Note: the PDK is modified. The flow below ran on ASAP7 with modified .lib files, in which the cells' delays, pin capacitances and power were randomly rescaled. The results are therefore not those of the original ASAP7. The other PDK files (.lef, .gds, wire RC) are unchanged.

--- src/rtl/mul_div_unit.sv ---
// mul_div_unit: iterative RV32M multiply/divide unit.
// Multiply is radix-2 shift-add and divide is restoring division. Both work on
// operand magnitudes, and the sign is fixed up in FIN. funct3, the operands and
// rd are latched when start is accepted. result/rd_out only change on a
// completed op.
// Build option MDU_DIV_EN: when defined, the divider is present. When it is
// not defined, funct3 4..7 gives a one-cycle illegal pulse instead of an op.
// Handshake: start is accepted only in IDLE (busy=0). done is a one-cycle pulse,
// and result/rd_out carry the new value in that cycle. flush aborts an op in
// CALC or FIN and suppresses its done.
module mul_div_unit #(
  parameter int XLEN = 32
) (
  input  logic            clk,
  input  logic            reset_n,
  input  logic            start,
  input  logic [2:0]      funct3,
  input  logic [XLEN-1:0] rs1_val,
  input  logic [XLEN-1:0] rs2_val,
  input  logic [4:0]      rd_in,
  input  logic            flush,
  output logic            busy,
  output logic            done,
  output logic [XLEN-1:0] result,
  output logic [4:0]      rd_out,
  output logic            illegal,
  output logic [1:0]      dbg_state
);
  localparam int CW = $clog2(XLEN);
  localparam logic [CW-1:0] LAST = CW'(XLEN - 1);

  typedef enum logic [1:0] {S_IDLE = 2'd0, S_CALC = 2'd1, S_FIN = 2'd2} state_t;
  state_t r_state, w_next;

  logic [CW-1:0]     r_cnt;
  logic [2:0]        r_op;
  logic [XLEN-1:0]   r_b;       // multiplicand (mul) or divisor (div) magnitude
  logic [2*XLEN-1:0] r_acc;     // mul: {partial, multiplier}; div: {remainder, dividend/quotient}
  logic              r_neg_q;   // product / quotient needs negation
  logic [XLEN-1:0]   r_result;
  logic [4:0]        r_rd_lat, r_rd_out;
  logic              r_illegal;

  logic              w_accept, w_illegal_req, w_fin_ok;
  logic              w_a_signed, w_b_signed, w_a_neg, w_b_neg;
  logic [XLEN-1:0]   w_mag_a, w_mag_b, w_final;
  logic [XLEN:0]     w_mul_sum;
  logic [2*XLEN-1:0] w_step, w_prod_fix;

`ifdef MDU_DIV_EN
  localparam logic [XLEN-1:0] MIN_NEG = {1'b1, {(XLEN-1){1'b0}}};
  logic              r_neg_r;   // remainder needs negation (sign of A)
  logic              r_special; // result preloaded, iterations bypassed
  logic              w_div0, w_ovf, w_special;
  logic [XLEN-1:0]   w_special_val;
  logic [XLEN:0]     w_div_shift, w_div_diff;
  assign w_accept      = (r_state == S_IDLE) && start;
  assign w_illegal_req = 1'b0;
`else
  assign w_accept      = (r_state == S_IDLE) && start && !funct3[2];
  assign w_illegal_req = (r_state == S_IDLE) && start && funct3[2];
`endif

  // Operand signedness and magnitudes for the op being launched
  always_comb begin
    w_a_signed = (funct3 == 3'd1) || (funct3 == 3'd2) || (funct3 == 3'd4) || (funct3 == 3'd6);
    w_b_signed = (funct3 == 3'd1) || (funct3 == 3'd4) || (funct3 == 3'd6);
    w_a_neg    = w_a_signed && rs1_val[XLEN-1];
    w_b_neg    = w_b_signed && rs2_val[XLEN-1];
    w_mag_a    = w_a_neg ? -rs1_val : rs1_val;
    w_mag_b    = w_b_neg ? -rs2_val : rs2_val;
`ifdef MDU_DIV_EN
    w_div0     = (rs2_val == '0);
    w_ovf      = ((funct3 == 3'd4) || (funct3 == 3'd6)) && (rs1_val == MIN_NEG) && (rs2_val == '1);
    w_special  = funct3[2] && (w_div0 || w_ovf);
    if (w_div0) w_special_val = funct3[1] ? rs1_val : '1;
    else        w_special_val = funct3[1] ? '0 : rs1_val;
`endif
  end

  // One iteration of the shift-add multiplier or the restoring divider
  always_comb begin
    w_mul_sum = {1'b0, r_acc[2*XLEN-1:XLEN]} + {1'b0, (r_acc[0] ? r_b : {XLEN{1'b0}})};
    w_step    = {w_mul_sum, r_acc[XLEN-1:1]};
`ifdef MDU_DIV_EN
    w_div_shift = r_acc[2*XLEN-1:XLEN-1];
    w_div_diff  = w_div_shift - {1'b0, r_b};
    if (r_op[2]) begin
      if (w_div_diff[XLEN]) w_step = {w_div_shift[XLEN-1:0], r_acc[XLEN-2:0], 1'b0};
      else                  w_step = {w_div_diff[XLEN-1:0], r_acc[XLEN-2:0], 1'b1};
    end
    if (r_special) w_step = r_acc;
`endif
  end

  // Sign fix-up and result selection applied in FIN
  always_comb begin
    w_prod_fix = r_neg_q ? -r_acc : r_acc;
    w_final    = (r_op == 3'd0) ? w_prod_fix[XLEN-1:0] : w_prod_fix[2*XLEN-1:XLEN];
`ifdef MDU_DIV_EN
    if (r_special) begin
      w_final = r_acc[XLEN-1:0];
    end else if (r_op[2]) begin
      if (r_op[1]) w_final = r_neg_r ? -r_acc[2*XLEN-1:XLEN] : r_acc[2*XLEN-1:XLEN];
      else         w_final = r_neg_q ? -r_acc[XLEN-1:0] : r_acc[XLEN-1:0];
    end
`endif
  end

  // FSM state register
  always_ff @(posedge clk or negedge reset_n) begin
    if (!reset_n) r_state <= S_IDLE;
    else          r_state <= w_next;
  end

  // FSM next state: flush returns to IDLE from CALC/FIN
  always_comb begin
    w_next = r_state;
    case (r_state)
      S_IDLE:  if (w_accept) w_next = S_CALC;
      S_CALC:  if (flush) w_next = S_IDLE;
               else if (r_cnt == LAST) w_next = S_FIN;
      S_FIN:   w_next = S_IDLE;
      default: w_next = S_IDLE;
    endcase
  end

  // Operand latch on accept, one iteration per CALC cycle.
  // Special divide cases preload the answer and park the counter at its last
  // value, so they pass through a single idle CALC cycle before FIN.
  always_ff @(posedge clk or negedge reset_n) begin
    if (!reset_n) begin
      r_cnt    <= '0;
      r_op     <= '0;
      r_b      <= '0;
      r_acc    <= '0;
      r_neg_q  <= 1'b0;
      r_rd_lat <= '0;
`ifdef MDU_DIV_EN
      r_neg_r   <= 1'b0;
      r_special <= 1'b0;
`endif
    end else if (w_accept) begin
      r_op     <= funct3;
      r_rd_lat <= rd_in;
      r_neg_q  <= w_a_neg ^ w_b_neg;
      r_cnt    <= '0;
      r_b      <= funct3[2] ? w_mag_b : w_mag_a;
      r_acc    <= {{XLEN{1'b0}}, (funct3[2] ? w_mag_a : w_mag_b)};
`ifdef MDU_DIV_EN
      r_neg_r   <= w_a_neg;
      r_special <= w_special;
      if (w_special) begin
        r_cnt <= LAST;
        r_acc <= {{XLEN{1'b0}}, w_special_val};
      end
`endif
    end else if ((r_state == S_CALC) && !flush) begin
      r_cnt <= r_cnt + CW'(1);
      r_acc <= w_step;
    end
  end

  // Result/rd hold registers and the illegal pulse
  always_ff @(posedge clk or negedge reset_n) begin
    if (!reset_n) begin
      r_result  <= '0;
      r_rd_out  <= '0;
      r_illegal <= 1'b0;
    end else begin
      r_illegal <= w_illegal_req;
      if (w_fin_ok) begin
        r_result <= w_final;
        r_rd_out <= r_rd_lat;
      end
    end
  end

  assign w_fin_ok  = (r_state == S_FIN) && !flush;
  assign busy      = (r_state != S_IDLE);
  assign done      = w_fin_ok;
  assign result    = w_fin_ok ? w_final : r_result;
  assign rd_out    = w_fin_ok ? r_rd_lat : r_rd_out;
  assign illegal   = r_illegal;
  assign dbg_state = r_state;
endmodule

--- config.mk ---
export PLATFORM = asap7
export DESIGN_NAME = mul_div_unit
export DESIGN_NICKNAME = d
export VERILOG_FILES = /design/src/rtl/mul_div_unit.sv
export SDC_FILE = /design/constraint.sdc
export NUM_CORES = 1
export LEC_CHECK = 0
export CAP_MARGIN = 25
export CELL_PAD_IN_SITES_DETAIL_PLACEMENT = 1
export CELL_PAD_IN_SITES_GLOBAL_PLACEMENT = 1
export CORE_UTILIZATION = 55
export CORNER = WC
export DETAILED_ROUTE_END_ITERATION = 8
export DONT_BUFFER_PORTS = 1
export GPL_TIMING_DRIVEN = 1
export PLACE_DENSITY_LB_ADDON = 0.1
export SETUP_SLACK_MARGIN = 30.0
export SLEW_MARGIN = 20
export SYNTH_ARGS = -nofsm -noshare
export SYNTH_HDL_FRONTEND = slang
export SYNTH_SLANG_ARGS = --single-unit
export WC_NLDM_LIB_FILES = /design/modified/asap7sc7p5t_AO_RVT_SS_nldm_211120.lib /design/modified/asap7sc7p5t_INVBUF_RVT_SS_nldm_220122.lib /design/modified/asap7sc7p5t_OA_RVT_SS_nldm_211120.lib /design/modified/asap7sc7p5t_SIMPLE_RVT_SS_nldm_211120.lib /design/modified/asap7sc7p5t_SEQ_RVT_SS_nldm_220123.lib
--- constraint.sdc ---
# times in ps, capacitances in fF
create_clock -name clk -period 2250 [get_ports clk]
set_clock_uncertainty 20 [all_clocks]
set_input_delay 225 -clock clk [delete_from_list [all_inputs] [get_ports clk]]
set_output_delay 225 -clock clk [all_outputs]
set_load 5 [all_outputs]
--- asap7_excerpts/config.mk ---
# Some lines of asap7/config.mk
# The design's config.mk overrides what is set with ?=.
export DONT_USE_CELLS          = *x1p*_ASAP7* *xp*_ASAP7*
export DONT_USE_CELLS          += SDF* ICG*
export IO_PLACER_H             ?= M4
export IO_PLACER_V             ?= M5
export MIN_ROUTING_LAYER       ?= M2
export MIN_CLK_ROUTING_LAYER   ?= M4
export MAX_ROUTING_LAYER       ?= M7
--- asap7_excerpts/tech.lef ---
# Some lines of asap7/lef/asap7_tech_1x_201209.lef
LAYER M2
  TYPE ROUTING ;
  DIRECTION HORIZONTAL ;
  WIDTH 0.018 ;
  PITCH 0.045 0.036 ;
END M2
LAYER M3
  TYPE ROUTING ;
  DIRECTION VERTICAL ;
  PITCH 0.036 ;
  WIDTH 0.018 ;
END M3
LAYER M4
  TYPE ROUTING ;
  DIRECTION HORIZONTAL ;
  PITCH 0.048 ;
  WIDTH 0.024 ;
END M4
LAYER M5
  TYPE ROUTING ;
  DIRECTION VERTICAL ;
  PITCH 0.048 ;
  WIDTH 0.024 ;
END M5
LAYER M6
  TYPE ROUTING ;
  DIRECTION HORIZONTAL ;
  PITCH 0.064 ;
  WIDTH 0.032 ;
END M6
LAYER M7
  TYPE ROUTING ;
  DIRECTION VERTICAL ;
  PITCH 0.064 ;
  WIDTH 0.032 ;
  TYPE ROUTING ;
  DIRECTION VERTICAL ;
END M7
# Some lines of asap7/lef/asap7sc7p5t_28_R_1x_220121a.lef
SITE asap7sc7p5t
  CLASS CORE ;
  SIZE 0.054 BY 0.270 ;
END asap7sc7p5t
--- asap7_excerpts/setRC.tcl ---
# Some lines of asap7/setRC.tcl
# kohm/um and fF/um, for estimates until the routed wires are extracted.
set_layer_rc -layer M2 -resistance 4.62311E-02 -capacitance 1.84542E-01
set_layer_rc -layer M3 -resistance 3.63251E-02 -capacitance 1.53955E-01
set_layer_rc -layer M4 -resistance 2.03083E-02 -capacitance 1.89434E-01
set_layer_rc -layer M5 -resistance 1.93005E-02 -capacitance 1.71593E-01
set_layer_rc -layer M6 -resistance 1.18619E-02 -capacitance 1.76146E-01
set_layer_rc -layer M7 -resistance 1.25311E-02 -capacitance 1.47030E-01
set_wire_rc -signal -resistance 3.23151E-02 -capacitance 1.73323E-01
set_wire_rc -clock -resistance 5.13971E-02 -capacitance 1.44549E-01
--- asap7_excerpts/modified/cells.lib ---
/* Modified .lib (not the original ASAP7 values) */
/* Excerpt of the modified library that the flow read. Cells: for some kinds of gate, the type with
   the most total area after synthesis of the first run. Some cells of the worst setup path after
   synthesis of the first run are included. Some of that path's arcs have their delay table, with
   only the index points near the path's slews and loads. Of an arc's conditions, only those that
   set its delay on the path are kept. Further tables are examples, with their first few index
   points only. All files have the units and conditions of the first. Everything else is left out.
   */
/* /design/modified/asap7sc7p5t_AO_RVT_SS_nldm_211120.lib (modified) */
library (asap7sc7p5t_AO_RVT_SS_nldm_211120) {
  delay_model : table_lookup;
  capacitive_load_unit (1,ff);
  leakage_power_unit : "1pW";
  time_unit : "1ps";
  voltage_unit : "1V";
  input_threshold_pct_fall : 50;
  input_threshold_pct_rise : 50;
  nom_voltage : 0.63;
  output_threshold_pct_fall : 50;
  output_threshold_pct_rise : 50;
  slew_lower_threshold_pct_fall : 10;
  slew_lower_threshold_pct_rise : 10;
  slew_upper_threshold_pct_fall : 90;
  slew_upper_threshold_pct_rise : 90;
  lu_table_template (delay_template_7x7_x1) {
    variable_1 : input_net_transition;
    variable_2 : total_output_net_capacitance;
  }
  power_lut_template (power_template_7x7_x1) {
    variable_1 : input_transition_time;
    variable_2 : total_output_net_capacitance;
  }
  cell (AO21x1_ASAP7_75t_R) {
    area : 0.08748;
    leakage_power () {
      value : 1116.9;
    }
    pin (Y) {
      direction : output;
      function : "(A1 * A2) + (B)";
      internal_power () {
        related_pin : "B";
        when : "(!A1 * !A2)";
        rise_power (power_template_7x7_x1) {
          index_1 ("5, 10, 20");
          index_2 ("0.72, 1.44");
          values ( \
            "0.0957782, 0.0989202", \
            "0.0930038, 0.0962674", \
            "0.0879028, 0.0907904" \
          );
        }
      }
    }
    pin (A1) {
      direction : input;
      capacitance : 0.529941;
      rise_capacitance : 0.529941;
      fall_capacitance : 0.522272;
    }
    pin (A2) {
      direction : input;
      capacitance : 0.5441;
      rise_capacitance : 0.543854;
      fall_capacitance : 0.5441;
    }
    pin (B) {
      direction : input;
      capacitance : 0.545015;
      rise_capacitance : 0.541101;
      fall_capacitance : 0.545015;
    }
  }
  cell (AOI21x1_ASAP7_75t_R) {
    area : 0.11664;
    pin (Y) {
      direction : output;
      function : "(!A1 * !B) + (!A2 * !B)";
      timing () {
        related_pin : "B";
        timing_sense : negative_unate;
        timing_type : combinational;
        when : "(A1 * !A2)";
        cell_rise (delay_template_7x7_x1) {
          index_1 ("10, 20, 40");
          index_2 ("1.44, 2.88, 5.76, 11.52");
          values ( \
            "16.354, 23.6012, 37.6604, 65.6936", \
            "18.6264, 25.7999, 39.9599, 67.9706", \
            "23.375, 30.6353, 44.8948, 73.0296" \
          );
        }
      }
    }
    pin (A1) {
      direction : input;
      capacitance : 1.06033;
      rise_capacitance : 1.05143;
      fall_capacitance : 1.06033;
    }
    pin (A2) {
      direction : input;
      capacitance : 0.911913;
      rise_capacitance : 0.911913;
      fall_capacitance : 0.909596;
    }
    pin (B) {
      direction : input;
      capacitance : 1.09834;
      rise_capacitance : 1.09834;
      fall_capacitance : 1.09617;
    }
  }
}
/* /design/modified/asap7sc7p5t_INVBUF_RVT_SS_nldm_220122.lib (modified) */
library (asap7sc7p5t_INVBUF_RVT_SS_nldm_211120) {
  lu_table_template (delay_template_7x7_x1) {
    variable_1 : input_net_transition;
    variable_2 : total_output_net_capacitance;
  }
  cell (BUFx2_ASAP7_75t_R) {
    area : 0.0729;
    leakage_power () {
      value : 2357.38;
    }
    pin (Y) {
      direction : output;
      function : "A";
      timing () {
        related_pin : "A";
        timing_sense : positive_unate;
        timing_type : combinational;
        cell_rise (delay_template_7x7_x1) {
          index_1 ("5, 10, 20");
          index_2 ("1.44, 2.88, 5.76");
          values ( \
            "17.5731, 21.3875, 28.3431", \
            "18.939, 22.7704, 29.6545", \
            "21.5258, 25.3227, 32.2847" \
          );
        }
      }
    }
    pin (A) {
      direction : input;
      capacitance : 0.37481;
      rise_capacitance : 0.37481;
      fall_capacitance : 0.374718;
    }
  }
  cell (INVx1_ASAP7_75t_R) {
    area : 0.04374;
    leakage_power () {
      value : 671.8;
    }
    pin (Y) {
      direction : output;
      function : "!A";
      timing () {
        related_pin : "A";
        timing_sense : negative_unate;
        timing_type : combinational;
        cell_rise (delay_template_7x7_x1) {
          index_1 ("5, 10, 20");
          index_2 ("0.72, 1.44");
          values ( \
            "12.122, 17.8404", \
            "14.2807, 20.0386", \
            "18.5562, 24.4351" \
          );
        }
      }
    }
    pin (A) {
      direction : input;
      capacitance : 0.416712;
      rise_capacitance : 0.416712;
      fall_capacitance : 0.416241;
    }
  }
}
/* /design/modified/asap7sc7p5t_OA_RVT_SS_nldm_211120.lib (modified) */
library (asap7sc7p5t_OA_RVT_SS_nldm_211120) {
  lu_table_template (delay_template_7x7_x1) {
    variable_1 : input_net_transition;
    variable_2 : total_output_net_capacitance;
  }
  cell (OA21x2_ASAP7_75t_R) {
    area : 0.10206;
    leakage_power () {
      value : 2420.81;
    }
    pin (Y) {
      direction : output;
      function : "(A1 * B) + (A2 * B)";
      timing () {
        related_pin : "A2";
        timing_sense : positive_unate;
        timing_type : combinational;
        cell_fall (delay_template_7x7_x1) {
          index_1 ("5, 10, 20");
          index_2 ("1.44, 2.88, 5.76");
          values ( \
            "35.9907, 41.2261, 49.8076", \
            "37.1364, 42.3776, 50.9798", \
            "39.8447, 45.0909, 53.6869" \
          );
        }
      }
    }
    pin (A1) {
      direction : input;
      capacitance : 0.456574;
      rise_capacitance : 0.452415;
      fall_capacitance : 0.456574;
    }
    pin (A2) {
      direction : input;
      capacitance : 0.483202;
      rise_capacitance : 0.483202;
      fall_capacitance : 0.482509;
    }
    pin (B) {
      direction : input;
      capacitance : 0.473131;
      rise_capacitance : 0.473131;
      fall_capacitance : 0.467737;
    }
  }
}
/* /design/modified/asap7sc7p5t_SIMPLE_RVT_SS_nldm_211120.lib (modified) */
library (asap7sc7p5t_SIMPLE_RVT_SS_nldm_211120) {
  lu_table_template (delay_template_7x7_x1) {
    variable_1 : input_net_transition;
    variable_2 : total_output_net_capacitance;
  }
  power_lut_template (power_template_7x7_x1) {
    variable_1 : input_transition_time;
    variable_2 : total_output_net_capacitance;
  }
  cell (AND3x1_ASAP7_75t_R) {
    area : 0.08748;
    leakage_power () {
      value : 1402.25;
    }
    pin (Y) {
      direction : output;
      function : "(A * B * C)";
    }
    pin (A) {
      direction : input;
      capacitance : 0.537695;
      rise_capacitance : 0.536105;
      fall_capacitance : 0.537695;
    }
    pin (B) {
      direction : input;
      capacitance : 0.50091;
      rise_capacitance : 0.50091;
      fall_capacitance : 0.491944;
    }
    pin (C) {
      direction : input;
      capacitance : 0.500136;
      rise_capacitance : 0.500136;
      fall_capacitance : 0.489437;
    }
  }
  cell (AND4x1_ASAP7_75t_R) {
    area : 0.10206;
    pin (Y) {
      direction : output;
      function : "(A * B * C * D)";
      timing () {
        related_pin : "D";
        timing_sense : positive_unate;
        timing_type : combinational;
        cell_rise (delay_template_7x7_x1) {
          index_1 ("20, 40, 80, 160");
          index_2 ("0.72, 1.44, 2.88");
          values ( \
            "52.4638, 59.8295, 72.2415", \
            "56.2637, 63.5907, 75.9652", \
            "62.3635, 69.9411, 82.5438", \
            "71.9092, 79.6375, 92.6566" \
          );
        }
      }
    }
    pin (A) {
      direction : input;
      capacitance : 0.542;
      rise_capacitance : 0.541355;
      fall_capacitance : 0.542;
    }
    pin (B) {
      direction : input;
      capacitance : 0.500722;
      rise_capacitance : 0.500722;
      fall_capacitance : 0.492089;
    }
    pin (C) {
      direction : input;
      capacitance : 0.497163;
      rise_capacitance : 0.497163;
      fall_capacitance : 0.487029;
    }
    pin (D) {
      direction : input;
      capacitance : 0.515951;
      rise_capacitance : 0.515951;
      fall_capacitance : 0.504506;
    }
  }
  cell (AND5x1_ASAP7_75t_R) {
    area : 0.11664;
    pin (Y) {
      direction : output;
      function : "(A * B * C * D * E)";
      timing () {
        related_pin : "C";
        timing_sense : positive_unate;
        timing_type : combinational;
        cell_rise (delay_template_7x7_x1) {
          index_1 ("40, 80");
          index_2 ("5.76, 11.52");
          values ( \
            "109.366, 152.043", \
            "117.688, 160.367" \
          );
        }
      }
      timing () {
        related_pin : "D";
        timing_sense : positive_unate;
        timing_type : combinational;
        cell_rise (delay_template_7x7_x1) {
          index_1 ("40, 80");
          index_2 ("5.76, 11.52, 23.04");
          values ( \
            "110.691, 153.381, 236.928", \
            "117.721, 160.423, 243.977" \
          );
        }
      }
    }
    pin (A) {
      direction : input;
      capacitance : 0.471404;
      rise_capacitance : 0.469691;
      fall_capacitance : 0.471404;
    }
    pin (B) {
      direction : input;
      capacitance : 0.424424;
      rise_capacitance : 0.424424;
      fall_capacitance : 0.415154;
    }
    pin (C) {
      direction : input;
      capacitance : 0.423127;
      rise_capacitance : 0.423127;
      fall_capacitance : 0.412203;
    }
    pin (D) {
      direction : input;
      capacitance : 0.422845;
      rise_capacitance : 0.422845;
      fall_capacitance : 0.412528;
    }
    pin (E) {
      direction : input;
      capacitance : 0.460104;
      rise_capacitance : 0.460104;
      fall_capacitance : 0.44754;
    }
  }
  cell (MAJx2_ASAP7_75t_R) {
    area : 0.13122;
    leakage_power () {
      value : 2744.46;
    }
    pin (Y) {
      direction : output;
      function : "(A * B) + (A * C) + (B * C)";
      timing () {
        related_pin : "A";
        timing_sense : positive_unate;
        timing_type : combinational;
        cell_rise (delay_template_7x7_x1) {
          index_1 ("5, 10");
          index_2 ("1.44, 2.88");
          values ( \
            "24.7338, 29.3276", \
            "25.9236, 30.5046" \
          );
        }
      }
    }
    pin (A) {
      direction : input;
      capacitance : 0.394675;
      rise_capacitance : 0.394472;
      fall_capacitance : 0.394675;
    }
    pin (B) {
      direction : input;
      capacitance : 0.742823;
      rise_capacitance : 0.736859;
      fall_capacitance : 0.742823;
    }
    pin (C) {
      direction : input;
      capacitance : 0.626661;
      rise_capacitance : 0.626661;
      fall_capacitance : 0.625449;
    }
  }
  cell (NAND2x1_ASAP7_75t_R) {
    area : 0.08748;
    leakage_power () {
      value : 826.119;
    }
    pin (Y) {
      direction : output;
      function : "(!A) + (!B)";
      timing () {
        related_pin : "A";
        timing_sense : negative_unate;
        timing_type : combinational;
        cell_rise (delay_template_7x7_x1) {
          index_1 ("5, 10");
          index_2 ("0.72, 1.44, 2.88");
          values ( \
            "15.851, 20.8772, 30.7176", \
            "17.5921, 22.6614, 32.5428" \
          );
        }
      }
    }
    pin (A) {
      direction : input;
      capacitance : 0.619682;
      rise_capacitance : 0.619682;
      fall_capacitance : 0.597921;
    }
    pin (B) {
      direction : input;
      capacitance : 0.619377;
      rise_capacitance : 0.619316;
      fall_capacitance : 0.619377;
    }
  }
  cell (NOR2x1_ASAP7_75t_R) {
    area : 0.08748;
    leakage_power () {
      value : 1014.4;
    }
    pin (Y) {
      direction : output;
      function : "(!A * !B)";
      timing () {
        related_pin : "A";
        timing_sense : negative_unate;
        timing_type : combinational;
        cell_rise (delay_template_7x7_x1) {
          index_1 ("5, 10");
          index_2 ("0.72, 1.44, 2.88");
          values ( \
            "14.363, 19.1526, 28.6273", \
            "16.0441, 20.8692, 30.3828" \
          );
        }
      }
    }
    pin (A) {
      direction : input;
      capacitance : 0.82738;
      rise_capacitance : 0.803521;
      fall_capacitance : 0.82738;
    }
    pin (B) {
      direction : input;
      capacitance : 0.840976;
      rise_capacitance : 0.840976;
      fall_capacitance : 0.839459;
    }
  }
  cell (OR3x1_ASAP7_75t_R) {
    area : 0.08748;
    leakage_power () {
      value : 1682.44;
    }
    pin (Y) {
      direction : output;
      function : "(A) + (B) + (C)";
      timing () {
        related_pin : "A";
        timing_sense : positive_unate;
        timing_type : combinational;
        cell_rise (delay_template_7x7_x1) {
          index_1 ("5, 10");
          index_2 ("0.72, 1.44, 2.88");
          values ( \
            "17.7107, 22.1975, 30.7951", \
            "19.3163, 23.8251, 32.4632" \
          );
        }
      }
    }
    pin (A) {
      direction : input;
      capacitance : 0.52172;
      rise_capacitance : 0.52172;
      fall_capacitance : 0.521017;
    }
    pin (B) {
      direction : input;
      capacitance : 0.485358;
      rise_capacitance : 0.479094;
      fall_capacitance : 0.485358;
    }
    pin (C) {
      direction : input;
      capacitance : 0.485853;
      rise_capacitance : 0.477365;
      fall_capacitance : 0.485853;
    }
  }
  cell (TIEHIx1_ASAP7_75t_R) {
    area : 0.04374;
    leakage_power () {
      value : 1.12852;
    }
    pin (H) {
      direction : output;
      function : "1";
    }
  }
  cell (XNOR2x2_ASAP7_75t_R) {
    area : 0.16038;
    leakage_power () {
      value : 3148.76;
    }
    pin (Y) {
      direction : output;
      function : "(A * B) + (!A * !B)";
      timing () {
        related_pin : "B";
        timing_sense : negative_unate;
        timing_type : combinational;
        when : "!A";
        cell_fall (delay_template_7x7_x1) {
          index_1 ("10, 20");
          index_2 ("1.44, 2.88");
          values ( \
            "62.4595, 69.0786", \
            "66.0228, 72.6284" \
          );
        }
      }
      internal_power () {
        related_pin : "B";
        when : "!A";
        rise_power (power_template_7x7_x1) {
          index_1 ("5, 10, 20");
          index_2 ("1.44, 2.88");
          values ( \
            "0.508586, 0.515842", \
            "0.503932, 0.511036", \
            "0.499342, 0.506487" \
          );
        }
      }
    }
    pin (A) {
      direction : input;
      capacitance : 0.938279;
      rise_capacitance : 0.937432;
      fall_capacitance : 0.938279;
    }
    pin (B) {
      direction : input;
      capacitance : 0.893143;
      rise_capacitance : 0.893143;
      fall_capacitance : 0.804594;
    }
  }
}
/* /design/modified/asap7sc7p5t_SEQ_RVT_SS_nldm_220123.lib (modified) */
library (asap7sc7p5t_SEQ_RVT_SS_nldm_220123) {
  lu_table_template (delay_template_7x7) {
    variable_1 : input_net_transition;
    variable_2 : total_output_net_capacitance;
  }
  power_lut_template (passive_power_template_7x1) {
    variable_1 : input_transition_time;
  }
  cell (DFFASRHQNx1_ASAP7_75t_R) {
    area : 0.37908;
    leakage_power () {
      value : 4565;
    }
    pin (QN) {
      direction : output;
      function : "IQN";
      timing () {
        related_pin : "CLK";
        timing_sense : non_unate;
        timing_type : rising_edge;
        cell_rise (delay_template_7x7) {
          index_1 ("5, 10");
          index_2 ("2.88, 5.76, 11.52");
          values ( \
            "80.5303, 99.0514, 131.25", \
            "82.0681, 100.589, 132.789" \
          );
        }
      }
    }
    pin (CLK) {
      direction : input;
      capacitance : 0.420963;
      rise_capacitance : 0.420963;
      fall_capacitance : 0.420394;
      internal_power () {
        when : "(!D * !RESETN * !SETN * !QN)";
        rise_power (passive_power_template_7x1) {
          index_1 ("5, 10");
          values ( \
            "0.201655, 0.200161" \
          );
        }
      }
    }
    pin (D) {
      direction : input;
      capacitance : 0.511977;
      rise_capacitance : 0.511977;
      fall_capacitance : 0.506042;
    }
    pin (RESETN) {
      direction : input;
      capacitance : 0.682904;
      rise_capacitance : 0.682904;
      fall_capacitance : 0.680034;
    }
    pin (SETN) {
      direction : input;
      capacitance : 0.995618;
      rise_capacitance : 0.995618;
      fall_capacitance : 0.995123;
    }
    ff (IQN,IQNN) {
      clear : "!SETN";
      clocked_on : "CLK";
      next_state : "!D";
      preset : "!RESETN";
    }
  }
}
The following results are with the modified .lib, not the original.
Yosys cells after proc, flatten, opt, wreduce, memory -nomap -nowiden --
Cells that the tools add are included.
Storage, ports and cells: register bits 150, input bits 76, output and inout port bits 42, word-level logic and storage cells 61
Operators by class: add/sub/neg operators 5, equal/unequal tests 9, muxes and demuxes 17, bitwise operators 1, reductions and logical operators 19
Operators by type and width (number):
- $mux W32 | 7
- $mux W64 | 3
- $neg A32 Y32 | 2
- $neg A64 Y64 | 1
- $add A32 B32 Y33 | 1
- $mux W5 | 3
- $logic_and A1 B1 Y1 | 7
- $eq A3 B3 Y1 const B | 2
- $mux W2 | 3
- $add A5 B1 Y5 const B | 1
- $eq A5 B5 Y1 const B | 1
- $logic_or A1 B1 Y1 | 5
- $pmux W2 S2 | 1
- $reduce_bool A2 Y1 | 2
- $eq A3 B1 Y1 const B | 1
- $eq A3 B2 Y1 const B | 1
- $logic_not A3 Y1 | 1
- $ne A3 B3 Y1 const B | 1
- $eq A2 B1 Y1 const B | 1
- $eq A2 B2 Y1 const B | 1
- $logic_not A1 Y1 | 2
- $logic_not A2 Y1 | 1
- $ne A2 B2 Y1 const B | 1
- $reduce_and A2 Y1 | 1
- $xor A1 B1 Y1 | 1

Longest topological paths before layout --
Gate-level depths: netlist of the first run.
word-level depth 8, depth in mapped cells 18, mapped depth without buffers 12

Worst setup path after synthesis of the first run --
Ideal clock, no wire load.
path type reg-to-output, from register r_acc[3], to output port result[28], arrival time 618.7 ps, data required time 2005.0 ps, setup slack 1386.3 ps, stages on the path, launching flop included 10, buffers on the path 0, cells stage by stage DFFASRHQNx1 -> AND5x1 -> AND3x1 -> AND5x1 -> AND3x1 -> AND4x1 -> AO21x1 -> XNOR2x2 -> OA21x2 -> AOI21x1
Between the ends: longest elaborated chain between the ends 4
Ends and longest elaborated chain:
- from (decl) | RTL line 38 | logic [2*XLEN-1:0] r_acc;
- from (signal assigned) | RTL line 149 | r_acc <= {{XLEN{1'b0}}, (funct3[2] ? w_mag_a : w_mag_b)};
- from (signal assigned) | RTL line 160 | r_acc <= w_step;
- $neg A64 Y64 | RTL line 98 | w_prod_fix = r_neg_q ? -r_acc : r_acc;
- $mux W64 | RTL line 98
- $mux W32 | RTL line 99 | w_final = (r_op == 3'd0) ? w_prod_fix[XLEN-1:0] : w_prod_fix[2*XLEN-1:XLEN];
- $mux W32 | RTL line 182 | assign result = w_fin_ok ? w_final : r_result;
- to (decl) | RTL line 24 | output logic [XLEN-1:0] result,
Every way passes these cells.

Worst setup path after layout of the first run --
from register r_acc[0], to output port result[28]
The elaborated chain is that of the path after synthesis.

The excerpt's cells in the synthesized netlist of the first run --
Instances and area:
- DFFASRHQNx1 | number 150, area of all instances 56.862 um^2
- XNOR2x2 | number 110, area of all instances 17.642 um^2
- AO21x1 | number 131, area of all instances 11.460 um^2
- BUFx2 | number 129, area of all instances 9.404 um^2
- OA21x2 | number 92, area of all instances 9.390 um^2
- NAND2x1 | number 77, area of all instances 6.736 um^2
- AND3x1 | number 68, area of all instances 5.949 um^2
- NOR2x1 | number 59, area of all instances 5.161 um^2
- OR3x1 | number 56, area of all instances 4.899 um^2
- AND4x1 | number 43, area of all instances 4.389 um^2
- INVx1 | number 66, area of all instances 2.887 um^2
- MAJx2 | number 20, area of all instances 2.624 um^2
- AND5x1 | number 17, area of all instances 1.983 um^2
- AOI21x1 | number 17, area of all instances 1.983 um^2
- TIEHIx1 | number 1, area of all instances 0.044 um^2
- other types (25) | number 344, area of all instances 43.842 um^2
- total | number 1380, area of all instances 185.253 um^2

Cell delays on the worst setup path before layout of the first run --
Ideal clock, no wire load.
Launch: path type reg-to-output, launch clock arrival 0.0 ps
Arc by arc:
- DFFASRHQNx1 | timing arc CLK->QN, edges rise->rise, input slew 0.0 ps, load 3.37 fF, cell delay 82.1 ps, arrival at the output 82.1 ps
- AND5x1 | timing arc D->Y, edges rise->rise, input slew 57.0 ps, load 2.80 fF, cell delay 91.7 ps, arrival at the output 173.8 ps
- AND3x1 | timing arc C->Y, edges rise->rise, input slew 61.3 ps, load 2.31 fF, cell delay 64.1 ps, arrival at the output 237.9 ps
- AND5x1 | timing arc C->Y, edges rise->rise, input slew 47.8 ps, load 2.41 fF, cell delay 86.2 ps, arrival at the output 324.1 ps
- AND3x1 | timing arc C->Y, edges rise->rise, input slew 55.6 ps, load 2.08 fF, cell delay 61.2 ps, arrival at the output 385.4 ps
- AND4x1 | timing arc D->Y, edges rise->rise, input slew 44.3 ps, load 1.99 fF, cell delay 69.0 ps, arrival at the output 454.4 ps
- AO21x1 | timing arc A2->Y, edges rise->rise, input slew 46.3 ps, load 0.89 fF, cell delay 28.7 ps, arrival at the output 483.1 ps
- XNOR2x2 | timing arc B->Y, edges rise->fall, input slew 15.9 ps, load 0.48 fF, cell delay 60.2 ps, arrival at the output 543.2 ps
- OA21x2 | timing arc A2->Y, edges fall->fall, input slew 16.7 ps, load 1.10 fF, cell delay 37.7 ps, arrival at the output 580.9 ps
- AOI21x1 | timing arc B->Y, edges fall->rise, input slew 16.0 ps, load 5.51 fF, cell delay 37.8 ps, arrival at the output 618.7 ps
At the end point: arrival time 618.7 ps, data required time 2005.0 ps, setup slack 1386.3 ps

The following results are with the modified .lib, not the original.
==> impl_metrics.prom, run 1 <==
# TYPE chip_impl_metric gauge
chip_impl_info{name="run_status",value="completed"} 1
chip_impl_metric{name="detailed_place_hpwl",unit="um"} 3390
chip_impl_info{name="rsz0062_at_grt",value="no"} 1
chip_impl_info{name="root_buffer",value="BUFx4_ASAP7_75t_R"} 1
chip_impl_metric{name="critPathMaxFanout",unit=""} 69
chip_impl_info{name="worst_setup_ep_type",value="output port"} 1
chip_impl_metric{name="via_count",unit=""} 13500
chip_impl_metric{name="synth_cell_types",unit=""} 40
chip_impl_metric{name="detail_route.first_pass.iterations",unit=""} 4
chip_impl_metric{name="postSynthCellCount",unit=""} 1380
chip_impl_metric{name="start_util",unit="%"} 55.9
chip_impl_metric{name="clock_sink_count",unit=""} 150
chip_impl_metric{name="cts.repair_timing.setup_buffer_count",unit=""} 0
chip_impl_metric{name="grt_pass1_wl",unit="um"} 6850
chip_impl_metric{name="timing.final.ws_setup",unit="ps"} 1210
chip_impl_metric{name="m4_usage",unit="%"} 3.94
chip_impl_metric{name="drtIter0Drc",unit=""} 398
chip_impl_metric{name="postLayoutCoreUtil",unit="%"} 58.4
chip_impl_info{name="criticalPathCategory",value="flop to output port"} 1
chip_impl_metric{name="htree_levels",unit=""} 4
chip_impl_metric{name="final_area",unit="um^2"} 193
chip_impl_metric{name="clock_edge_transition_at_the_registers_on_the_reported_setup_and_hold_paths",unit="ps"} 16
chip_impl_metric{name="globalRoutem3Util",unit="%"} 25.1
chip_impl_metric{name="synth_area_per_cell",unit="um^2"} 0.134
chip_impl_info{name="setup.worst_path.start_class",value="flop"} 1
chip_impl_metric{name="route.detailed.drc",unit=""} 0
chip_impl_metric{name="die_x",unit="um"} 20.4
chip_impl_metric{name="ctsLongestPathBuffers",unit=""} 2
chip_impl_metric{name="max_slew.worst_pin.slew",unit="ps"} 230
chip_impl_metric{name="count_of_state_elements_after_synthesis",unit=""} 150
chip_impl_metric{name="cts-hold-fix-buffers",unit=""} 0
chip_impl_metric{name="synth.yosys.warnings",unit=""} 1
chip_impl_metric{name="m2_demand_to_capacity_share_in_global_routing",unit="%"} 33.6
chip_impl_metric{name="synth-seq-area-share",unit="%"} 30.7
chip_impl_metric{name="largest_vdd_supply_drop",unit="mV"} 0.714
chip_impl_metric{name="pre_cts_ws",unit="ps"} 1296
chip_impl_metric{name="area_growth",unit="%"} 4.45
chip_impl_metric{name="reg2regPathDepth",unit=""} 10
chip_impl_metric{name="fin_tns_setup",unit="ps"} 0
chip_impl_metric{name="finalSetupViolCount",unit=""} 0
chip_impl_metric{name="worstSkewPairLatency",unit="ps"} 81
chip_impl_metric{name="timing_hold_violations_final",unit=""} 0
chip_impl_info{name="grt.busiest_layer",value="M2"} 1
chip_impl_metric{name="powerDensity",unit="mW/mm^2"} 2370
chip_impl_metric{name="number_of_global_route_vias_before_repair",unit=""} 12000
chip_impl_info{name="clock_tree_from_tritoncts",value="built"} 1
chip_impl_metric{name="grt_max_degree",unit=""} 151
chip_impl_metric{name="total_power",unit="uW"} 458
chip_impl_metric{name="antennaDiodeCount",unit=""} 0
chip_impl_metric{name="post-route-min-period",unit="ps"} 1040
chip_impl_metric{name="final_nets",unit=""} 1505
chip_impl_metric{name="placementRows",unit=""} 67
chip_impl_metric{name="layout-drive-gt1-share",unit="%"} 31.7
chip_impl_metric{name="routed_via_density",unit=""} 8.60
chip_impl_metric{name="die-area",unit="um^2"} 414
chip_impl_metric{name="final_antenna_net_count",unit=""} 0
chip_impl_metric{name="detail_route.wirelength",unit="um"} 4520
chip_impl_metric{name="hold_path_stages",unit=""} 1
chip_impl_metric{name="final_weighted_congestion_of_routability_driven_global_placement",unit=""} 0.614
chip_impl_metric{name="postPlaceCellArea",unit="um^2"} 188
chip_impl_metric{name="critical_path_required",unit="ps"} 2005
chip_impl_metric{name="globalRouteOverflowTotal",unit=""} 0
chip_impl_metric{name="vertical_extent_of_the_die",unit="um"} 20.4
chip_impl_info{name="hp-class",value="flop to flop"} 1
chip_impl_metric{name="crit_share_post_route",unit="%"} 46.2
chip_impl_metric{name="cts-resized-gates",unit=""} 0
chip_impl_metric{name="io_pins",unit=""} 118
chip_impl_metric{name="slew-limit-headroom",unit="%"} 28.2
chip_impl_metric{name="core_area",unit="um^2"} 331
chip_impl_metric{name="power_leakage",unit="uW"} 1.92
chip_impl_metric{name="io_buffers",unit=""} 0
chip_impl_metric{name="drv.max_cap_violation_count",unit=""} 0
chip_impl_metric{name="fmax",unit="GHz"} 0.961
chip_impl_metric{name="crit_arrival",unit="ps"} 795
chip_impl_metric{name="report.final.slew_viol_count",unit=""} 0
chip_impl_metric{name="routed_wire_length_per_instance",unit="um"} 2.87
chip_impl_metric{name="inserted_clock_buffers",unit=""} 17
chip_impl_metric{name="grt_usage",unit="%"} 13.3
chip_impl_metric{name="final.fill_count",unit=""} 2350
chip_impl_metric{name="synthesis.area",unit="um^2"} 185
placed cells by master, fill, tap and decap left out, types with 4 or more instances in the layout:
cell / netlist / final
DFFASRHQNx1_ASAP7_75t_R: 150 / 150
TIEHIx1_ASAP7_75t_R: 1 / 150
AO21x1_ASAP7_75t_R: 131 / 131
XNOR2x2_ASAP7_75t_R: 110 / 110
OA21x2_ASAP7_75t_R: 92 / 92
NAND2x1_ASAP7_75t_R: 77 / 77
AND3x1_ASAP7_75t_R: 68 / 68
INVx1_ASAP7_75t_R: 66 / 66
AND2x2_ASAP7_75t_R: 62 / 62
NOR2x1_ASAP7_75t_R: 59 / 59
OR3x1_ASAP7_75t_R: 56 / 56
XOR2x2_ASAP7_75t_R: 53 / 53
AND4x1_ASAP7_75t_R: 43 / 43
OAI21x1_ASAP7_75t_R: 39 / 39
OAI22x1_ASAP7_75t_R: 36 / 36
OR2x2_ASAP7_75t_R: 33 / 33
OA211x2_ASAP7_75t_R: 25 / 25
AOI211x1_ASAP7_75t_R: 21 / 21
MAJx2_ASAP7_75t_R: 20 / 20
AND5x1_ASAP7_75t_R: 17 / 17
AOI21x1_ASAP7_75t_R: 17 / 17
BUFx10_ASAP7_75t_R: 0 / 16
BUFx6f_ASAP7_75t_R: 0 / 12
OR4x1_ASAP7_75t_R: 11 / 11
AO32x1_ASAP7_75t_R: 11 / 11
AOI22x1_ASAP7_75t_R: 8 / 8
OA222x2_ASAP7_75t_R: 8 / 8
AO221x1_ASAP7_75t_R: 8 / 8
OR5x1_ASAP7_75t_R: 6 / 6
INVx5_ASAP7_75t_R: 0 / 6
AO31x2_ASAP7_75t_R: 4 / 4
flip-flops by register name, summed over array words and instances, names as in the netlist:
register,flops
r_cnt,5
r_rd_lat,5
r_acc,64
r_b,32
r_neg_q,1
r_result,32
r_op,3
illegal,1
r_rd_out,5
dbg_state,2
cells by family after synthesis:
group           count (synthesis)  share of synthesized area [%]
fa+ha+maj                      21                           1.53
other cells                     1                         0.0236
compound gates                408                           25.2
simple gates                  435                           21.4
xor+xnor                      165                           14.3
flops                         150                           30.7
buf+inv                       200                           6.84
worst max-delay path, stage by stage, from the launching register on:
cell and delay (ps):
DFFASRHQNx1_ASAP7_75t_R 68, BUFx6f_ASAP7_75t_R 55, AND5x1_ASAP7_75t_R 108, AND3x1_ASAP7_75t_R 69, AND5x1_ASAP7_75t_R 91, AND3x1_ASAP7_75t_R 68, AND4x1_ASAP7_75t_R 78, AO21x1_ASAP7_75t_R 32
XNOR2x2_ASAP7_75t_R 62, OA21x2_ASAP7_75t_R 40, AOI21x1_ASAP7_75t_R 41
final timing paths:
| path | to | startpoint | slack, ps |
|---|---|---|---|
| max in group asynchronous | r_acc[45] | reset_n | 2043 |
| min in group asynchronous | r_rd_out[3] | reset_n | 101 |
| min | r_op[2] | r_op[2] | 59 |
| max reg2reg | r_result[28] | r_acc[0] | 1474 |
| min reg2reg | r_op[2] | r_op[2] | 59 |
| max | result[28] | r_acc[0] | 1210 |
stage by stage:
step	hold slack (ps)	cells
global route	62.8	1573
CTS	60.0	1573
detailed placement	59.4	1543
finish	58.8	1573
floorplan	52.7	1529
global placement	58.3	1543
final cells by class:
type,instances,area (um^2),area share [%]
Multi-Input combinational cell,1029,116,59.8
Inverter,68,3.02,1.56
Timing Repair Buffer,12,1.75,0.904
Clock buffer,19,4.24,2.19
Tie cell,150,6.56,3.39
Sequential cell,150,56.9,29.4
Clock inverter,11,1.47,0.761
Tap cell,134,3.91,2.02
Yosys cell counts:
master,number,area (um^2)
XOR2x1_ASAP7_75t_R,1,0.175
OR3x1_ASAP7_75t_R,56,4.90
INVx2_ASAP7_75t_R,2,0.117
AOI221x1_ASAP7_75t_R,1,0.204
TIEHIx1_ASAP7_75t_R,1,0.0437
AO22x1_ASAP7_75t_R,2,0.262
MAJx2_ASAP7_75t_R,20,2.62
OR2x2_ASAP7_75t_R,33,2.89
AOI211x1_ASAP7_75t_R,21,3.67
INVx1_ASAP7_75t_R,66,2.89
NOR3x1_ASAP7_75t_R,1,0.160
AOI21x1_ASAP7_75t_R,17,1.98
OAI22x1_ASAP7_75t_R,36,5.25
AO211x2_ASAP7_75t_R,2,0.467
AO31x2_ASAP7_75t_R,4,0.933
DFFASRHQNx1_ASAP7_75t_R,150,56.9
OR4x1_ASAP7_75t_R,11,1.12
OA21x2_ASAP7_75t_R,92,9.39
BUFx2_ASAP7_75t_R,129,9.40
AND3x1_ASAP7_75t_R,68,5.95
NOR2x1_ASAP7_75t_R,59,5.16
NAND2x1_ASAP7_75t_R,77,6.74
XNOR2x2_ASAP7_75t_R,110,17.6
XOR2x2_ASAP7_75t_R,53,8.50
AO221x1_ASAP7_75t_R,8,1.17
AND4x1_ASAP7_75t_R,43,4.39
NAND3x1_ASAP7_75t_R,2,0.321
AND5x1_ASAP7_75t_R,17,1.98
BUFx3_ASAP7_75t_R,3,0.262
XNOR2x1_ASAP7_75t_R,1,0.175
OAI21x1_ASAP7_75t_R,39,4.55
AND2x2_ASAP7_75t_R,62,5.42
AO21x1_ASAP7_75t_R,131,11.5
AOI22x1_ASAP7_75t_R,8,1.17
OA222x2_ASAP7_75t_R,8,1.40
AO222x2_ASAP7_75t_R,3,0.525
FAx1_ASAP7_75t_R,1,0.204
OR5x1_ASAP7_75t_R,6,0.700
AO32x1_ASAP7_75t_R,11,1.28
OA211x2_ASAP7_75t_R,25,2.92
power by group:
group          internal, uW  total [uW]  switching (uW)  leakage [uW]
combinational           164         271             105          1.38
sequential             81.9         125            42.5         0.414
clock                  38.6        62.7            24.0         0.128
layer usage:
layer	share of wire, %	wire length, um	vias up
M2	39	1780	7732
M5	2.4	107	2
M7	0	0	-
M6	0	0	0
M3	47	2110	913
M1	-	-	4792
M4	12	530	91
(Power assumes the default switching activity.)
==> run 2, diff against run 1 <==
--- a/config.mk
+++ b/config.mk
@@ -8,7 +8,7 @@
 export CAP_MARGIN = 25
 export CELL_PAD_IN_SITES_DETAIL_PLACEMENT = 1
 export CELL_PAD_IN_SITES_GLOBAL_PLACEMENT = 1
-export CORE_UTILIZATION = 55
+export CORE_UTILIZATION = 52
 export CORNER = WC
 export DETAILED_ROUTE_END_ITERATION = 8
 export DONT_BUFFER_PORTS = 1
==> constraint.sdc (replaced) <==
# times in ps, capacitances in fF
create_clock -name clk -period 960 [get_ports clk]
set_clock_uncertainty 20 [all_clocks]
set_input_delay 96 -clock clk [delete_from_list [all_inputs] [get_ports clk]]
set_output_delay 96 -clock clk [all_outputs]
set_load 5 [all_outputs]
The following results are with the modified .lib, not the original.
==> run 2 against run 1 <==
Sequential share of layout area down 0.53 points; worst setup slack worse by 1100 ps; critical path depth shrank 1; flip-flop and latch count unchanged; first-iteration DRC count rose by 1.5%; largest power group unchanged; total power is 140% higher; combinational power up 140%; non-clock buffer count up 21; register-to-register slack lost 1200 ps.
==> impl_metrics.prom, run 2 (synthesis results as in run 1) <==
# TYPE chip_impl_metric gauge
chip_impl_metric{name="antennaDiodeCount",unit=""} 0
chip_impl_metric{name="largest_vdd_supply_drop",unit="mV"} 1.64
chip_impl_metric{name="reg2regPathDepth",unit=""} 9
chip_impl_metric{name="pre_cts_ws",unit="ps"} 181
chip_impl_metric{name="powerDensity",unit="mW/mm^2"} 5560
chip_impl_metric{name="grt_pass1_wl",unit="um"} 7010
chip_impl_metric{name="routed_via_density",unit=""} 8.55
chip_impl_metric{name="timing.reg2reg.setup_slack",unit="ps"} 230
chip_impl_metric{name="clock_sink_count",unit=""} 150
chip_impl_metric{name="cts-hold-fix-buffers",unit=""} 16
chip_impl_info{name="critical_path.endpoint",value="result[28]"} 1
chip_impl_metric{name="cts.repair_timing.setup_buffer_count",unit=""} 0
chip_impl_metric{name="start_util",unit="%"} 52.8
chip_impl_metric{name="die_x",unit="um"} 20.9
chip_impl_info{name="reg2reg_from",value="r_acc[2]"} 1
chip_impl_metric{name="clock_edge_transition_at_the_registers_on_the_reported_setup_and_hold_paths",unit="ps"} 17
chip_impl_metric{name="timing.final.ws_setup",unit="ps"} 90.1
chip_impl_info{name="top_register",value="r_acc"} 1
chip_impl_info{name="top_library_cells_by_usage_in_the_layout_fill_and_taps_aside",value="DFFASRHQNx1_ASAP7_75t_R (150), TIEHIx1_ASAP7_75t_R (150), AO21x1_ASAP7_75t_R (131)"} 1
chip_impl_metric{name="vertical_extent_of_the_die",unit="um"} 20.9
chip_impl_info{name="criticalPathCategory",value="flop to output port"} 1
chip_impl_metric{name="detail_route.first_pass.iterations",unit=""} 6
chip_impl_metric{name="final_antenna_net_count",unit=""} 0
chip_impl_metric{name="post-route-min-period",unit="ps"} 870
chip_impl_metric{name="route.detailed.drc",unit=""} 0
chip_impl_metric{name="via_count",unit=""} 13700
chip_impl_metric{name="globalRouteOverflowTotal",unit=""} 0
chip_impl_metric{name="finalSetupViolCount",unit=""} 0
chip_impl_metric{name="io_buffers",unit=""} 0
chip_impl_metric{name="postLayoutCoreUtil",unit="%"} 56.1
chip_impl_metric{name="crit_path_max_incr_delay",unit="ps"} 102
chip_impl_metric{name="die-area",unit="um^2"} 436
chip_impl_metric{name="crit_arrival",unit="ps"} 754
chip_impl_metric{name="largest_reg_flops",unit=""} 64
chip_impl_metric{name="ff_latch_area",unit="um^2"} 56.9
chip_impl_metric{name="critical_path_required",unit="ps"} 844
chip_impl_info{name="crit_path_top_delay_cell",value="AND5x1_ASAP7_75t_R"} 1
chip_impl_metric{name="worstSkewPairLatency",unit="ps"} 85
chip_impl_metric{name="layout-drive-gt1-share",unit="%"} 32.8
chip_impl_metric{name="critPathMaxFanout",unit=""} 6
chip_impl_metric{name="final_nets",unit=""} 1526
chip_impl_metric{name="fin_tns_setup",unit="ps"} 0
chip_impl_metric{name="power_leakage",unit="uW"} 1.98
chip_impl_metric{name="area_used_by_multi_input_combinational_logic",unit="um^2"} 116
chip_impl_info{name="worst_path_dominant_cell_family",value="simple AND/OR/NAND/NOR gates"} 1
chip_impl_info{name="crit_path_start",value="r_acc[2]"} 1
chip_impl_metric{name="detail_route.wirelength",unit="um"} 4710
chip_impl_metric{name="crit_share_post_route",unit="%"} 90.6
chip_impl_metric{name="ctsLongestPathBuffers",unit=""} 2
chip_impl_metric{name="io_pins",unit=""} 118
chip_impl_metric{name="area_growth",unit="%"} 6.36
chip_impl_metric{name="fin_hold_ws",unit="ps"} 7.53
chip_impl_info{name="r2r-end",value="r_result[28]"} 1
chip_impl_metric{name="grt_usage",unit="%"} 12.9
chip_impl_metric{name="drtIter0Drc",unit=""} 404
chip_impl_info{name="setup.worst_path.start_class",value="flop"} 1
chip_impl_info{name="critical_path_cell_by_cell",value="AND5x1 > AND3x1 > AND5x1 > AND3x1 > AND4x1 > AO21x1 > XNOR2x2 > OA21x2 > AOI21x1"} 1
chip_impl_metric{name="routed_wire_length_per_instance",unit="um"} 2.94
chip_impl_metric{name="final.fill_count",unit=""} 2447
chip_impl_metric{name="htree_levels",unit=""} 4
chip_impl_metric{name="max_slew.worst_pin.slew",unit="ps"} 257
chip_impl_metric{name="cp_num_buf_inv",unit=""} 0
chip_impl_metric{name="timing_hold_violations_final",unit=""} 0
chip_impl_metric{name="core_area",unit="um^2"} 351
chip_impl_info{name="hp-class",value="input port to async pin"} 1
chip_impl_metric{name="placementRows",unit=""} 69
chip_impl_metric{name="drv.max_cap_violation_count",unit=""} 0
chip_impl_info{name="largestRegisters",value="r_acc: 64 flops, r_b: 32 flops, r_result: 32 flops"} 1
chip_impl_metric{name="slew-limit-headroom",unit="%"} 19.7
chip_impl_metric{name="report.final.slew_viol_count",unit=""} 0
chip_impl_metric{name="detailed_place_hpwl",unit="um"} 3490
chip_impl_info{name="rsz0062_at_grt",value="no"} 1
chip_impl_metric{name="wl_m4",unit="um"} 538
chip_impl_metric{name="path_depth",unit=""} 9
chip_impl_metric{name="inserted_clock_buffers",unit=""} 17
chip_impl_metric{name="m3RoutedLength",unit="um"} 2200
chip_impl_metric{name="grt_max_degree",unit=""} 151
chip_impl_metric{name="final_weighted_congestion_of_routability_driven_global_placement",unit=""} 0.602
chip_impl_metric{name="number_of_global_route_vias_before_repair",unit=""} 12200
chip_impl_info{name="root_buffer",value="BUFx4_ASAP7_75t_R"} 1
chip_impl_info{name="clock_tree_from_tritoncts",value="built"} 1
chip_impl_info{name="worst_setup_ep_type",value="output port"} 1
chip_impl_metric{name="wirelength_m2",unit="um"} 1860
chip_impl_metric{name="fmax",unit="GHz"} 1.15
chip_impl_info{name="run_status",value="completed"} 1
==> run 2: worst min-delay path by stage <==
stage | from | endpoint | slack, ps | cells past startpoint
final | reset_n | r_rd_lat[1] | 8 | 2
after global routing | rd_in[0] | r_rd_lat[0] | 0.3 | 1
after global placement | reset_n | r_rd_out[3] | 56 | 0
after floorplan | reset_n | dbg_state[0] | 53 | 0
after CTS | rd_in[0] | r_rd_lat[0] | 5 | 1
after detailed placement | reset_n | r_rd_lat[1] | 56 | 0
==> run 2: power by group <==
group	switching, uW	internal, uW	total, uW
clock network	59.0	101	161
registers	97.2	192	290
logic	254	389	645
total	410	683	1090
==> run 2: worst register-to-register path: cells and delay by family, from the launching register on <==
| kind | cells | stage delay (ps) |
|---|---|---|
| XOR/XNOR | 1 | 61 |
| flip-flops | 1 | 94 |
| AND/OR/NAND/NOR | 5 | 407 |
| AO/OA/AOI/OAI | 3 | 110 |
==> run 2: per-layer routing <==
metal / global-route usage (%) / vias to the layer above
M2: 31.8 / 7893
M1: - / 4837
M6: 0 / 2
M3: 24.6 / 853
M5: 2.28 / 4
M7: 0 / -
M4: 4.71 / 89
==> run 2: final cells by class <==
| cell class | count | area share (%) |
|---|---|---|
| Multi-Input combinational cell | 1029 | 58.7 |
| Clock buffer | 20 | 2.38 |
| Inverter | 68 | 1.53 |
| Sequential cell | 150 | 28.9 |
| Clock inverter | 12 | 1.15 |
| Tap cell | 138 | 2.04 |
| Tie cell | 150 | 3.33 |
| Timing Repair Buffer | 33 | 2.01 |
==> run 2: metrics by stage <==
step | instances | power [uW] | cell area (um^2)
after floorplan | 1529 | 866 | 192
final | 1600 | 1090 | 197
after global placement | 1548 | 917 | 188
after global routing | 1600 | 1130 | 197
after CTS | 1596 | 1090 | 196
after detailed placement | 1548 | 922 | 188
==> run 3, diff against run 2 <==
--- a/config.mk
+++ b/config.mk
@@ -10,6 +10,7 @@
 export CELL_PAD_IN_SITES_GLOBAL_PLACEMENT = 1
 export CORE_UTILIZATION = 52
 export CORNER = WC
+export CTS_CLUSTER_SIZE = 40
 export DETAILED_ROUTE_END_ITERATION = 8
 export DONT_BUFFER_PORTS = 1
 export GPL_TIMING_DRIVEN = 1
==> constraint.sdc (replaced) <==
# times in ps, capacitances in fF
create_clock -name clk -period 960 [get_ports clk]
set_clock_uncertainty 20 [all_clocks]
set_input_delay 96 -clock clk [delete_from_list [all_inputs] [get_ports clk]]
set_output_delay 96 -clock clk [all_outputs]
set_load 1 [all_outputs]
The following results are with the modified .lib, not the original.
==> run 3 against run 2 <==
Cell count fell by 0.31%; sequential power about the same; combinational power down 1%; maximum frequency increased by 2.1%; critical path type unchanged.
==> impl_metrics.prom, run 3 (synthesis results as in run 1) <==
# TYPE chip_impl_metric gauge
chip_impl_info{name="run_status",value="completed"} 1
chip_impl_metric{name="ctsLongestPathBuffers",unit=""} 2
chip_impl_metric{name="power_leakage",unit="uW"} 1.97
chip_impl_metric{name="crit_share_post_route",unit="%"} 88.7
chip_impl_metric{name="largest_vdd_supply_drop",unit="mV"} 1.48
chip_impl_metric{name="io_pins",unit=""} 118
chip_impl_metric{name="globalRouteOverflowTotal",unit=""} 0
chip_impl_info{name="reg2reg_from",value="r_acc[0]"} 1
chip_impl_metric{name="final_antenna_net_count",unit=""} 0
chip_impl_info{name="setup.worst_path.start_class",value="flop"} 1
chip_impl_info{name="hold_end",value="r_rd_lat[0]"} 1
chip_impl_metric{name="core_area",unit="um^2"} 351
chip_impl_info{name="crit_path_start",value="r_acc[2]"} 1
chip_impl_metric{name="m3RoutedLength",unit="um"} 2110
chip_impl_info{name="worst_setup_ep_type",value="output port"} 1
chip_impl_metric{name="fin_tns_setup",unit="ps"} 0
chip_impl_metric{name="via_count",unit=""} 13400
chip_impl_metric{name="slew-limit-headroom",unit="%"} 29.2
chip_impl_metric{name="hold_path_stages",unit=""} 1
chip_impl_metric{name="antennaDiodeCount",unit=""} 0
chip_impl_metric{name="timing.final.ws_setup",unit="ps"} 108
chip_impl_info{name="largestRegisters",value="r_acc: 64 flops, r_b: 32 flops, r_result: 32 flops"} 1
chip_impl_metric{name="grt_pass1_wl",unit="um"} 6930
chip_impl_metric{name="finalSetupViolCount",unit=""} 0
chip_impl_metric{name="grt_usage",unit="%"} 12.8
chip_impl_info{name="critical_path_cell_by_cell",value="AND5x1 > AND3x1 > AND5x1 > AND3x1 > AND4x1 > AO21x1 > XNOR2x2 > OA21x2 > AOI21x1"} 1
chip_impl_metric{name="timing.reg2reg.setup_slack",unit="ps"} 240
chip_impl_metric{name="die_x",unit="um"} 20.9
chip_impl_info{name="rsz0062_at_grt",value="no"} 1
chip_impl_metric{name="die-area",unit="um^2"} 436
chip_impl_metric{name="reg2regPathDepth",unit=""} 13
chip_impl_metric{name="post-route-min-period",unit="ps"} 852
chip_impl_info{name="top_library_cells_by_usage_in_the_layout_fill_and_taps_aside",value="DFFASRHQNx1_ASAP7_75t_R (150), TIEHIx1_ASAP7_75t_R (150), AO21x1_ASAP7_75t_R (131)"} 1
chip_impl_metric{name="route.detailed.drc",unit=""} 0
chip_impl_metric{name="detailed_place_hpwl",unit="um"} 3450
chip_impl_metric{name="routed_wire_length_per_instance",unit="um"} 2.87
chip_impl_metric{name="detail_route.first_pass.iterations",unit=""} 4
chip_impl_metric{name="start_util",unit="%"} 52.8
chip_impl_info{name="r2r-end",value="r_acc[61]"} 1
chip_impl_info{name="top_register",value="r_acc"} 1
chip_impl_metric{name="timing_hold_violations_final",unit=""} 0
chip_impl_metric{name="number_of_global_route_vias_before_repair",unit=""} 12100
chip_impl_info{name="crit_path_top_delay_cell",value="AND5x1_ASAP7_75t_R"} 1
chip_impl_metric{name="vertical_extent_of_the_die",unit="um"} 20.9
chip_impl_metric{name="detail_route.wirelength",unit="um"} 4580
chip_impl_metric{name="crit_arrival",unit="ps"} 736
chip_impl_metric{name="area_growth",unit="%"} 5.80
chip_impl_metric{name="critical_path_required",unit="ps"} 844
chip_impl_metric{name="pre_cts_ws",unit="ps"} 199
chip_impl_metric{name="grt_max_degree",unit=""} 151
chip_impl_metric{name="wirelength_m2",unit="um"} 1860
chip_impl_metric{name="fmax",unit="GHz"} 1.17
chip_impl_info{name="clock_tree_from_tritoncts",value="built"} 1
chip_impl_metric{name="largest_reg_flops",unit=""} 64
chip_impl_metric{name="worstSkewPairLatency",unit="ps"} 81
chip_impl_metric{name="max_slew.worst_pin.slew",unit="ps"} 226
chip_impl_metric{name="drtIter0Drc",unit=""} 391
chip_impl_info{name="min_from",value="rd_in[0]"} 1
chip_impl_info{name="hp-class",value="input port to flop"} 1
chip_impl_metric{name="layout-drive-gt1-share",unit="%"} 32.6
chip_impl_metric{name="inserted_clock_buffers",unit=""} 17
chip_impl_metric{name="placementRows",unit=""} 69
chip_impl_metric{name="final_weighted_congestion_of_routability_driven_global_placement",unit=""} 0.602
chip_impl_metric{name="wl_m4",unit="um"} 497
chip_impl_info{name="criticalPathCategory",value="flop to output port"} 1
chip_impl_metric{name="crit_path_max_incr_delay",unit="ps"} 103
chip_impl_metric{name="powerDensity",unit="mW/mm^2"} 5540
chip_impl_metric{name="report.final.slew_viol_count",unit=""} 0
chip_impl_metric{name="critPathMaxFanout",unit=""} 6
chip_impl_metric{name="final_nets",unit=""} 1525
chip_impl_metric{name="io_buffers",unit=""} 0
chip_impl_metric{name="clock_sink_count",unit=""} 150
chip_impl_metric{name="clock_edge_transition_at_the_registers_on_the_reported_setup_and_hold_paths",unit="ps"} 15
chip_impl_metric{name="routed_via_density",unit=""} 8.39
chip_impl_info{name="root_buffer",value="BUFx4_ASAP7_75t_R"} 1
chip_impl_metric{name="htree_levels",unit=""} 4
chip_impl_metric{name="drv.max_cap_violation_count",unit=""} 0
## run 3: cell count changes in the layout (fill, tap and decap cells not counted), sizes merged
cell and delta:
BUF +1, CKINVDC -3, INV -3
## run 3: how the worst max path moves through the flow
| stage | endpoint | slack [ps] | depth (start not counted) |
|---|---|---|---|
| floorplan | r_acc[61] | 216 | 18 |
| global placement | result[28] | 205 | 9 |
| global route | result[28] | 87 | 9 |
| CTS | result[28] | 110 | 9 |
| detailed placement | result[28] | 199 | 9 |
| finish | result[28] | 108 | 9 |
## run 3: metal layers
| layer | vias to the layer above | global-route usage [%] | part of all wire [%] |
|---|---|---|---|
| M4 | 80 | 4.33 | 11 |
| M7 | - | 0 | 0 |
| M5 | 0 | 2.78 | 2.6 |
| M2 | 7663 | 31.5 | 41 |
| M6 | 0 | 0 | 0 |
| M1 | 4831 | - | - |
| M3 | 812 | 24.0 | 46 |
## run 3: power by group
part | leakage (uW) | internal (uW) | switching, uW
Combinational | 1.42 | 388 | 248
Sequential | 0.414 | 192 | 98.1
Clock | 0.143 | 105 | 53.2
## run 3: worst max-delay path, delay by kind of cell (launching register included)
family                    cells  cell delay [ps]
and+or+nand+nor               5              407
DFF                           1               94
xor gates and xnor gates      1               61
AOI/OAI and AO/OA             3               91
## run 3: area by class of cell
type                       instances  area [um^2]
inverter                          68         3.02
fill                            2437          155
sequential                       150         56.9
multi-input combinational       1029          116
clock buffer                      22         5.09
timing repair buffer              32         3.81
clock inverter                     6        0.962
tie                              150         6.56
tap                              138         4.02
## run 3: repair_timing
item                      in CTS  in global routing
setup buffers                  0                  0
hold buffers                  15                  3
hold endpoints to repair     163                  7
## run 3: metrics by stage
stage	power, uW	area, um^2	cells	util, %	hold WS [ps]
6_report	1090	196	1595	55.8	9.83
5_1_grt	1120	196	1595	55.8	0.613
4_1_cts	1080	195	1590	55.6	1.15
3_5_place_dp	916	188	1547	53.5	48.2
3_3_place_gp	911	188	1547	53.5	47.0
2_1_floorplan	861	192	1529	-	44.5
